File: src/rtl/bus_grant_arbiter.sv
// -----------------------------------------------------------------------------
// bus_grant_arbiter
//
// Round-robin owner selection for the shared tri-state data bus. The arbiter
// drives the one-hot bus_grant pins of every data_bus_device. An owner keeps
// the bus for as long as it holds its request. When others are waiting, it is
// forced off after MAX_HOLD cycles. Every change of owner passes through one
// dead cycle, so two devices never drive the bus at the same time.
//
// Parameters
//   NUM_REQ   number of requesting devices (>= 2)
//   MAX_HOLD  cycles an owner may keep the bus while others request;
//             0 disables forced rotation
//   ID_W      width of grant_id
//
// Ports
//   clk        in   system clock, rising edge
//   rst        in   synchronous active-high reset
//   req        in   per-device bus request, bit i = device i
//   grant      out  registered one-hot grant (at most one bit set)
//   grant_id   out  index of the current owner, meaningful while busy=1
//   busy       out  high while a grant bit is high
//   turnaround out  high during the dead cycle between owners
// -----------------------------------------------------------------------------
module bus_grant_arbiter #(
  parameter int NUM_REQ  = 4,
  parameter int MAX_HOLD = 16,
  parameter int ID_W     = $clog2(NUM_REQ)
) (
  input  logic               clk,
  input  logic               rst,
  input  logic [NUM_REQ-1:0] req,
  output logic [NUM_REQ-1:0] grant,
  output logic [ID_W-1:0]    grant_id,
  output logic               busy,
  output logic               turnaround
);

  // The hold counter only needs to reach MAX_HOLD, where it saturates.
  localparam int HOLD_W = (MAX_HOLD < 1) ? 1 : $clog2(MAX_HOLD + 1);

  localparam logic [HOLD_W-1:0]  HOLD_ZERO  = {HOLD_W{1'b0}};
  localparam logic [HOLD_W-1:0]  HOLD_ONE   = HOLD_W'(1);
  localparam logic [HOLD_W-1:0]  HOLD_LIMIT = HOLD_W'(MAX_HOLD);
  localparam logic [ID_W-1:0]    ID_ZERO    = {ID_W{1'b0}};
  localparam logic [ID_W-1:0]    ID_ONE     = ID_W'(1);
  localparam logic [ID_W-1:0]    ID_LAST    = ID_W'(NUM_REQ - 1);
  localparam logic [NUM_REQ-1:0] GRANT_NONE = {NUM_REQ{1'b0}};
  localparam logic [NUM_REQ-1:0] GRANT_ONE  = NUM_REQ'(1);

  typedef enum logic [1:0] {
    ST_IDLE  = 2'd0,
    ST_GRANT = 2'd1,
    ST_TURN  = 2'd2
  } state_t;

  // ---------------------------------------------------------------------------
  // Helpers
  // ---------------------------------------------------------------------------

  // Cyclic search for the first active request, starting at the pointer.
  // Returns {found, index}.
  function automatic logic [ID_W:0] rr_pick(input logic [NUM_REQ-1:0] r,
                                            input logic [ID_W-1:0]    p);
    logic            found;
    logic [ID_W-1:0] win;
    logic [ID_W-1:0] idx;
    found = 1'b0;
    win   = ID_ZERO;
    for (int k = 0; k < NUM_REQ; k++) begin
      idx = ID_W'((int'(p) + k) % NUM_REQ);
      if (!found && r[idx]) begin
        found = 1'b1;
        win   = idx;
      end else begin
        found = found;
      end
    end
    return {found, win};
  endfunction

  // One-hot vector for a device index.
  function automatic logic [NUM_REQ-1:0] onehot(input logic [ID_W-1:0] idx);
    return GRANT_ONE << idx;
  endfunction

  // Successor index, wrapping from the last device back to 0.
  function automatic logic [ID_W-1:0] next_idx(input logic [ID_W-1:0] idx);
    logic [ID_W-1:0] n;
    if (idx == ID_LAST) begin
      n = ID_ZERO;
    end else begin
      n = idx + ID_ONE;
    end
    return n;
  endfunction

  // ---------------------------------------------------------------------------
  // State and registered outputs
  // ---------------------------------------------------------------------------
  state_t              state_r;
  state_t              state_nxt_s;
  logic [ID_W-1:0]     ptr_r;
  logic [ID_W-1:0]     ptr_nxt_s;
  logic [HOLD_W-1:0]   hold_r;
  logic [HOLD_W-1:0]   hold_nxt_s;

  logic [NUM_REQ-1:0]  grant_r;
  logic [NUM_REQ-1:0]  grant_nxt_s;
  logic [ID_W-1:0]     grant_id_r;
  logic [ID_W-1:0]     grant_id_nxt_s;
  logic                busy_r;
  logic                busy_nxt_s;
  logic                turn_r;
  logic                turn_nxt_s;

  // Arbitration and ownership decisions shared by both combinational blocks
  logic [ID_W:0]       pick_s;
  logic                pick_found_s;
  logic [ID_W-1:0]     pick_idx_s;
  logic                owner_req_s;
  logic                others_req_s;
  logic                hold_expired_s;
  logic                release_s;

  assign pick_s       = rr_pick(req, ptr_r);
  assign pick_found_s = pick_s[ID_W];
  assign pick_idx_s   = pick_s[ID_W-1:0];

  // The owner is the registered grant_id; in GRANT it always matches grant_r.
  assign owner_req_s    = req[grant_id_r];
  assign others_req_s   = |(req & ~grant_r);
  assign hold_expired_s = (MAX_HOLD != 0) && (hold_r >= HOLD_LIMIT);

  // A dropped request releases the bus. A request that is still held is
  // preempted only once the hold budget is spent and someone else is waiting.
  assign release_s = !owner_req_s || (hold_expired_s && others_req_s);

  // State register, priority pointer and hold counter
  always_ff @(posedge clk) begin
    if (rst) begin
      state_r <= ST_IDLE;
      ptr_r   <= ID_ZERO;
      hold_r  <= HOLD_ZERO;
    end else begin
      state_r <= state_nxt_s;
      ptr_r   <= ptr_nxt_s;
      hold_r  <= hold_nxt_s;
    end
  end

  // Next-state, pointer and hold-counter logic
  always_comb begin
    state_nxt_s = state_r;
    ptr_nxt_s   = ptr_r;
    hold_nxt_s  = hold_r;
    case (state_r)
      ST_IDLE: begin
        if (pick_found_s) begin
          state_nxt_s = ST_GRANT;
          hold_nxt_s  = HOLD_ONE;
        end else begin
          state_nxt_s = ST_IDLE;
        end
      end
      ST_GRANT: begin
        if (release_s) begin
          // The owner moves to the back of the queue for the next search
          state_nxt_s = ST_TURN;
          ptr_nxt_s   = next_idx(grant_id_r);
          hold_nxt_s  = HOLD_ZERO;
        end else if (hold_r < HOLD_LIMIT) begin
          hold_nxt_s  = hold_r + HOLD_ONE;
        end else begin
          hold_nxt_s  = hold_r;
        end
      end
      ST_TURN: begin
        // The previous owner may win again here if it is the only requester
        if (pick_found_s) begin
          state_nxt_s = ST_GRANT;
          hold_nxt_s  = HOLD_ONE;
        end else begin
          state_nxt_s = ST_IDLE;
          hold_nxt_s  = HOLD_ZERO;
        end
      end
      default: begin
        state_nxt_s = ST_IDLE;
        ptr_nxt_s   = ID_ZERO;
        hold_nxt_s  = HOLD_ZERO;
      end
    endcase
  end

  // Next values for the registered outputs, decided from the current state
  always_comb begin
    grant_nxt_s    = grant_r;
    grant_id_nxt_s = grant_id_r;
    busy_nxt_s     = busy_r;
    turn_nxt_s     = 1'b0;
    case (state_r)
      ST_IDLE, ST_TURN: begin
        if (pick_found_s) begin
          grant_nxt_s    = onehot(pick_idx_s);
          grant_id_nxt_s = pick_idx_s;
          busy_nxt_s     = 1'b1;
        end else begin
          grant_nxt_s    = GRANT_NONE;
          grant_id_nxt_s = ID_ZERO;
          busy_nxt_s     = 1'b0;
        end
      end
      ST_GRANT: begin
        if (release_s) begin
          // Drop the grant for one dead cycle before any new owner
          grant_nxt_s    = GRANT_NONE;
          grant_id_nxt_s = ID_ZERO;
          busy_nxt_s     = 1'b0;
          turn_nxt_s     = 1'b1;
        end else begin
          grant_nxt_s    = grant_r;
          grant_id_nxt_s = grant_id_r;
          busy_nxt_s     = 1'b1;
        end
      end
      default: begin
        grant_nxt_s    = GRANT_NONE;
        grant_id_nxt_s = ID_ZERO;
        busy_nxt_s     = 1'b0;
      end
    endcase
  end

  // Output registers
  always_ff @(posedge clk) begin
    if (rst) begin
      grant_r    <= GRANT_NONE;
      grant_id_r <= ID_ZERO;
      busy_r     <= 1'b0;
      turn_r     <= 1'b0;
    end else begin
      grant_r    <= grant_nxt_s;
      grant_id_r <= grant_id_nxt_s;
      busy_r     <= busy_nxt_s;
      turn_r     <= turn_nxt_s;
    end
  end

  assign grant      = grant_r;
  assign grant_id   = grant_id_r;
  assign busy       = busy_r;
  assign turnaround = turn_r;

endmodule

File: config.mk
export PLATFORM = ihp-sg13g2
export DESIGN_NAME = bus_grant_arbiter
export DESIGN_NICKNAME = d
export VERILOG_FILES = /design/src/rtl/bus_grant_arbiter.sv
export SDC_FILE = /design/constraint.sdc
export NUM_CORES = 1
export LEC_CHECK = 0
export BUFFER_PORTS_ARGS = -buffer_cell sg13g2_buf_2
export CAP_MARGIN = 20
export CORE_MARGIN = 20
export CORE_UTILIZATION = 45
export CTS_CLUSTER_DIAMETER = 50
export DETAILED_ROUTE_END_ITERATION = 7
export GPL_TIMING_DRIVEN = 0
export HOLD_SLACK_MARGIN = 0.03
export PLACE_DENSITY = 0.7
export SYNTH_ARGS = -nofsm -noshare
export SYNTH_HDL_FRONTEND = slang
export SYNTH_SLANG_ARGS = --single-unit
File: constraint.sdc
create_clock -name clk -period 1.5 [get_ports clk]
set_clock_uncertainty 0.05 [all_clocks]
set_input_delay 0 -clock clk [delete_from_list [all_inputs] [get_ports clk]]
set_output_delay 0 -clock clk [all_outputs]
set_load 0.005 [all_outputs]
==> results.toml, run 1 <==
[route]
routed_wl_um = 3153
avgViaCountPerCell = 5.694
drc_errors = 0
antenna_left = 0
first_pass_iters = 4
vias = 894
routedWlPerCell_um = 20.08
drtIter0Drc = 44

[sta]
finalMaxSlewViolations = 0
holdWs_ns = 0.1195
setup_tns_ns = 0
rsz0062_at_grt = "no"
setup_viol = 0
fin_crit_sh_pct = 89.89
hold_viol = 0
fmax_mhz = 741.6
worst_pin_slew_ns = 0.3688
period_needed_ns = 1.348
worst_slack_ns = 0.1516
drv_fanout = 0
slew-limit-headroom_pct = 85.29

[yosys]
ys_seq_area_share_pct = 47.18
ys_top_cells_by_area = "dfrbpq_1 47%, o21ai_1 8.2%, a21oi_1 4.6%, nand2b_1 4.1%, inv_1 3.7%"
synth_common_cells = "17 x dfrbpq_1, 16 x o21ai_1, 12 x inv_1"
synth.cell_area_sq_mm = 0.001765
yosysMostFrequentCell = "dfrbpq_1"
ys_seq_elements = 17
syn_avg_cell_area_sq_um = 15.09
ys_types = 26
yosys.area.top_type = "dfrbpq_1"
yosysTopAreaCellShare_pct = 47.18
ys_warn_count = 1
postSynthCellCount = 117
synth_top_flop_cell = "dfrbpq_1"

[place]
io_buffer_count = 13
place_congestion = 0.4885
place.detailed.hpwl_um = 2451
dp_slack_ns = 0.1974
dpl-instance-area_sq_mm = 0.002014

[cts]
clkSinkCount = 17
postCtsSetupRepairBufs = 0
clockRootBuffer = "buf_2"
cts_max_level = 2
clock_path_buffers = 2
cts_tree = "built"
cts_inserted_buffers = 5
clkLatencyLatePin_ns = 0.19
path_clk_slew_ns = 0.06

[cells_and_area]
fin_util_pct = 59.13
area_growth_syn_to_layout_pct = 18.50
multiInputGateArea_sq_um = 821.9
diodes = 0
layout-drive-gt1-share_pct = 14.01
fillers = 193
nNetsFinal = 162
seqCellArea_sq_um = 832.8
stdcell_area_sq_mm = 0.002092

[floorplanning]
coreArea_sq_mm = 0.003538
die_area_sq_mm = 0.01053
num_io_pins = 14
taps = 0
die_x_um = 102.6
die_h_um = 102.6
row_count = 15
start_util_pct = 49.90

[pwr]
powerDensity_mw_per_mm2 = 455.8
ir_worst_vdd_v = 0.004735
p_leak_nw = 99.83

[worst_setup_path]
critPathMaxFanout = 8
critPathKind = "reg2reg"
critPathRequiredTime_ns = 1.50
end_kind = "register"
start_kind = "register"
arrival_ns = 1.35

[global_routing]
overflow = 0
grt_pass1_wl_um = 5198
grt_pass1_vias = 893
antenna_found_initial = 0
grt_use_total_pct = 4.478
grt_max_degree = 9

[outcome]
status = "finished clean"

[hold_path]
min_path_type = "in2reg"

[job]
maxCapViolCount = 0
-- metrics by stage --
step,std cells,total power [W]
after global placement,146,0.0007790
after detailed placement,148,0.0007849
after floorplan,133,0.0007440
after CTS,157,0.0009607
after global routing,157,0.0009928
final,157,0.0009534
-- layout by cell type, fill, tap and decap left out, drive strengths merged, types with 2 or more instances in the layout --
master / Yosys / layout
a21o: 2 / 2
a21oi: 9 / 9
a221oi: 2 / 2
a22oi: 2 / 2
and2: 2 / 2
buf: 1 / 21
dfrbpq: 17 / 17
inv: 12 / 15
mux2: 3 / 3
nand2: 9 / 9
nand2b: 8 / 8
nand3: 6 / 6
nand3b: 3 / 3
nor2: 8 / 8
nor2b: 3 / 3
nor3: 5 / 5
o21ai: 16 / 16
or2: 2 / 2
or3: 2 / 2
tiehi: 1 / 17
-- layer usage --
layer,track usage (%),wire (um)
Metal5,0,0
Metal4,0.1372,85
Metal3,6.912,1367
Metal2,11.48,1700
-- report_power, final --
group / internal (W) / switching [W] / total [W]
Combinational: 0.0000567 / 0.0000624 / 0.000119
Sequential: 0.000642 / 0.0000162 / 0.000658
Clock: 0.0000722 / 0.000104 / 0.000176
-- final timing paths --
kind                            cells past startpoint  startpoint  slack [ns]       end
worst max-delay path                                7    grant[1]        0.15  grant[3]
worst min-delay path                                4      req[3]        0.12  grant[1]
worst max register to register                      7    grant[1]        0.15  grant[3]
worst min register to register                      2    grant[0]        0.27  grant[0]
-- critical path: stages, from the launching register on --
cell and delay [ns]:
dfrbpq_1 0.21, nand2b_1 0.08, nand4_1 0.21, a22oi_1 0.21, buf_8 0.12, buf_1 0.16
nand3_1 0.12, o21ai_1 0.05
-- cells by family after synthesis --
family	Yosys count	share of synthesized area (%)
simple gates	50	25.28
other cells	1	0.4111
compound gates	31	17.16
mux	3	3.289
buf+inv	14	5.858
xor+xnor	1	0.8222
flops	17	47.18
-- state kept, by name, indices dropped and copies added, names as in the netlist --
| signal | cells |
|---|---|
| hold_r | 5 |
| state_r | 2 |
| ptr_r | 2 |
| grant | 4 |
| busy | 1 |
| grant_id | 2 |
| turnaround | 1 |
-- area by class of cell --
class / count / share of cell area [%]
buffer: 2 / 1.821
multi-input combinational: 85 / 39.29
clock buffer: 5 / 2.168
sequential: 17 / 39.81
timing repair buffer: 16 / 7.112
clock inverter: 3 / 0.7806
tie: 17 / 5.898
inverter: 12 / 3.122
-- timing repair --
item / in CTS / in global routing
hold endpoints to repair: 2 / 0
endpoints found under the setup margin: 0 / 0
gates resized for setup: 0 / 0
hold buffers: 1 / 0
Power figures use the tool's default switching activity.
==> inputs of run 2 (changes only) <==
- PLACE_DENSITY: 0.7 -> not set
- PLACE_DENSITY_LB_ADDON: not set -> 0.1
==> run 2 against run 1 <==
  * Non-clock buffer count stayed put
  * Routed wire length is 6.1% higher
  * Flip-flop and latch count stayed put
  * Critical path depth stayed put
  * Clock power is 2% higher
  * Sequential share of layout area stayed put
  * Worst setup slack worse by 0.030 ns
==> results.toml, run 2 (same netlist as run 1, synthesis figures left out) <==
[floorplanning]
taps = 0
start_util_pct = 49.90
die_area_sq_mm = 0.01053
num_io_pins = 14
row_count = 15
coreArea_sq_mm = 0.003538
die_x_um = 102.6
die_h_um = 102.6

[sta]
holdWs_ns = 0.09065
slew-limit-headroom_pct = 86.33
setup_tns_ns = 0
period_needed_ns = 1.378
rsz0062_at_grt = "no"
drv_fanout = 0
hold_viol = 0
fin_crit_sh_pct = 91.86
fmax_mhz = 725.7
setup_viol = 0
worst_pin_slew_ns = 0.3429
finalMaxSlewViolations = 0

[cells_and_area]
final_common_cell = "buf_2"
fillers = 200
top_register = "hold_r"
layout-drive-gt1-share_pct = 14.01
nNetsFinal = 162
largest_reg_flops = 5
multiInputGateArea_sq_um = 821.9
seqCellArea_sq_um = 832.8
diodes = 0
fin_util_pct = 59.13
layout_common_cells = "18 x buf_2, 17 x dfrbpq_1, 17 x tiehi, 16 x o21ai_1, 15 x inv_1"
area_growth_syn_to_layout_pct = 18.50
stdcell_area_sq_mm = 0.002092

[route]
drc_errors = 0
routed_wl_um = 3346
drtIter0Drc = 81
vias = 879
routedWlPerCell_um = 21.31
first_pass_iters = 4
avgViaCountPerCell = 5.599
antenna_left = 0

[pwr]
powerDensity_mw_per_mm2 = 458.8
ir_worst_vdd_v = 0.006481
p_leak_nw = 97.86
p_total_w = 0.0009598

[cts]
clockRootBuffer = "buf_2"
clkLatencyLatePin_ns = 0.19
postCtsSetupRepairBufs = 0
clkSinkCount = 17
cts_inserted_buffers = 5
path_clk_slew_ns = 0.06
clock_path_buffers = 2
ctsHoldBuffers = 1
cts.repair.resized = 0
cts_tree = "built"
cts_max_level = 2

[global_routing]
overflow = 0
antenna_found_initial = 0
grt_use_total_pct = 4.762
grt_pass1_vias = 875
grt_max_degree = 9
grt_pass1_wl_um = 5292

[hold_path]
holdPathStages = 4
min_path_type = "in2reg"

[worst_setup_path]
critPathMaxFanout = 8
end_kind = "register"
critPathKind = "reg2reg"
rr_worst_depth = 7
start_kind = "register"
arrival_ns = 1.38
critPathRequiredTime_ns = 1.51

[outcome]
status = "finished clean"

[job]
maxCapViolCount = 0

[place]
io_buffer_count = 13
dpl-instance-area_sq_mm = 0.002014
place.detailed.hpwl_um = 2546
place_congestion = 0.4731
-- run 2: cell counts in the layout (fill, tap and decap cells not counted) --
Identical to the previous run, type by type.
-- run 2: routing by layer --
metal	track usage, %	wire, um
Metal4	0	62
Metal2	12.89	1868
Metal5	0	0
Metal3	6.946	1415
-- run 2: path summary, 6_finish.rpt --
kind | to | from | slack (ns)
max | grant_id[0] | state_r[0] | 0.12
min | grant[1] | req[3] | 0.09
max reg2reg | grant_id[0] | state_r[0] | 0.12
min reg2reg | grant[2] | grant[2] | 0.26
-- run 2: layout make-up --
type / count / area share [%]
Buffer: 2 / 1.821
Clock buffer: 5 / 2.168
Clock inverter: 3 / 0.7806
Inverter: 12 / 3.122
Multi-Input combinational cell: 85 / 39.29
Sequential cell: 17 / 39.81
Tie cell: 17 / 5.898
Timing Repair Buffer: 16 / 7.112
-- run 2: power breakdown --
| part | internal (W) | switching, W | total [W] |
|---|---|---|---|
| logic | 0.0000567 | 0.0000648 | 0.000121 |
| registers | 0.000641 | 0.0000167 | 0.000658 |
| clock network | 0.0000723 | 0.000108 | 0.000180 |
-- run 2: through the flow --
stage / instances / worst slack (ns)
after floorplan: 133 / 0.4127
after global placement: 146 / 0.3417
after detailed placement: 148 / 0.1745
after CTS: 157 / 0.1382
after global routing: 157 / 0.02675
final: 157 / 0.1220
-- run 2: critical path, cell delays in order (launching register included) --
cell      delay, ns
dfrbpq_1       0.25
nor2b_1        0.16
nand3_1        0.13
a22oi_1        0.17
buf_8          0.12
buf_1          0.18
nand2_1        0.09
a21oi_1        0.09
==> inputs of run 3 (changes only) <==
- clock period: 1.5 -> 1.2 ns (I/O delays scaled with it)
==> run 3 against run 2 <==
  * Fmax is 20% higher
  * Sequential share of layout area is 1.3 points lower
  * Register-to-register slack worse by 0.07 ns
  * Total power is 27% higher
  * Cell count is 4.5% higher
  * Hold slack worse by 0.0031 ns
  * Largest cell class unchanged
==> results.toml, run 3 (same netlist as run 1, synthesis figures left out) <==
[outcome]
status = "finished clean"

[worst_setup_path]
cp_top_family = "simple AND/OR/NAND/NOR gates"
path_depth = 7
critPathKind = "reg2reg"
end_kind = "register"
cp_num_buf_inv = 2
cpPeakStageDelay_ns = 0.22
critPathRequiredTime_ns = 1.21
start_kind = "register"
cpMostUsedCell = "buf_8"
crit_path_cell_trace = "nor2b_2 -> nand3_1 -> a22oi_1 -> buf_8 -> buf_8 -> nand2_1 -> a21oi_2"
critPathMaxFanout = 8
rr_worst_depth = 7
crit_slowest_cell = "dfrbpq_2"
arrival_ns = 1.16

[cts]
clockRootBuffer = "buf_2"
cts_max_level = 2
clkSinkCount = 17
path_clk_slew_ns = 0.06
clock_path_buffers = 2
cts_tree = "built"
clkLatencyLatePin_ns = 0.20
cts_inserted_buffers = 5

[sta]
period_needed_ns = 1.146
fin_crit_sh_pct = 95.47
setup_viol = 0
drv_fanout = 0
finalMaxSlewViolations = 0
fmax_mhz = 872.9
worst_pin_slew_ns = 0.3472
slew-limit-headroom_pct = 86.15
hold_viol = 0
worst_slack_ns = 0.05441

[pwr]
ir_worst_vdd_v = 0.007871
powerDensity_mw_per_mm2 = 560.3
p_leak_nw = 94.47
p_total_w = 0.001217

[hold_path]
min_path_type = "in2reg"
holdPathStages = 4

[cells_and_area]
layout_common_cells = "18 x buf_2, 17 x tiehi, 16 x o21ai_1, 15 x inv_1, 15 x dfrbpq_1"
layout-drive-gt1-share_pct = 16.46
nNetsFinal = 169
final_common_cell = "buf_2"
fin_util_pct = 61.38
area_growth_syn_to_layout_pct = 23.02
top_register = "hold_r"
fin_cells = 164
diodes = 0
stdcell_area_sq_mm = 0.002172
largest_reg_flops = 5

[floorplanning]
start_util_pct = 49.90
num_io_pins = 14
die_x_um = 102.6
coreArea_sq_mm = 0.003538
row_count = 15
die_area_sq_mm = 0.01053
taps = 0
die_h_um = 102.6

[global_routing]
grt_use_total_pct = 4.889
grt_pass1_wl_um = 5421
grt_pass1_vias = 902
antenna_found_initial = 0
top_usage_layer = "Metal2"
metal2_usage_pct = 13.03
overflow = 0
use_metal4_pct = 0.1829
metal3_usage_pct = 7.150
grt_max_degree = 9

[job]
maxCapViolCount = 0

[place]
place_congestion = 0.4731
dpl-instance-area_sq_mm = 0.002014
dp_slack_ns = -0.1255
place.detailed.hpwl_um = 2546
io_buffer_count = 13
placed_cells = 148

[route]
drtIter0Drc = 86
antenna_left = 0
drc_errors = 0
avgViaCountPerCell = 5.518
routed_wl_um = 3460
first_pass_iters = 4
vias = 905
routedWlPerCell_um = 21.10
==> run 3: cell types whose count changed in the layout (fill, tap and decap cells not counted), sizes merged <==
cell,before,now
buf,21,28
==> run 3: cell type report <==
cell class	count	area (sq um)
tie	17	123.4
clock buffer	5	45.36
inverter	12	65.32
fill	195	1366
sequential	17	836.4
buffer	2	38.10
multi-input combinational	85	831.0
timing repair buffer	23	215.9
clock inverter	3	16.33
==> run 3: layer usage <==
metal	wire length [um]	up-vias
Metal5	0	-
Metal4	157	0
Metal3	1441	21
Metal2	1861	396
Metal1	-	488
==> run 3: tightest hold or removal path: stages <==
cell,delay [ns]
buf_2,0.08
o21ai_1,0.11
nand3b_1,0.06
a21oi_1,0.05
==> run 3: path summary, 6_finish.rpt <==
kind | start | endpoint | slack [ns]
worst min register to register | grant[2] | grant[2] | 0.27
worst max-delay path | state_r[0] | grant_id[0] | 0.05
worst max register to register | state_r[0] | grant_id[0] | 0.05
worst min-delay path | req[3] | grant[1] | 0.09
==> run 3: repair_timing <==
action / CTS / global route
hold endpoints to repair: 2 / 0
resized for setup: 4 / 3
hold buffers: 1 / 0
pin swaps: 3 / 3
setup buffers: 5 / 2
setup endpoints to repair: 9 / 14
==> run 3: power by group <==
part	internal [W]	switching, W	total, W
Combinational	0.0000820	0.0000867	0.000169
Sequential	0.000804	0.0000198	0.000823
Clock	0.0000903	0.000134	0.000225
==> run 3: metrics by stage <==
stage | TNS (ns) | hold slack (ns)
floorplan | 0 | 0.1051
global placement | 0 | 0.1734
detailed placement | -0.9883 | 0.1735
CTS | 0 | 0.08913
global route | -0.003021 | 0.1164
finish | 0 | 0.08757
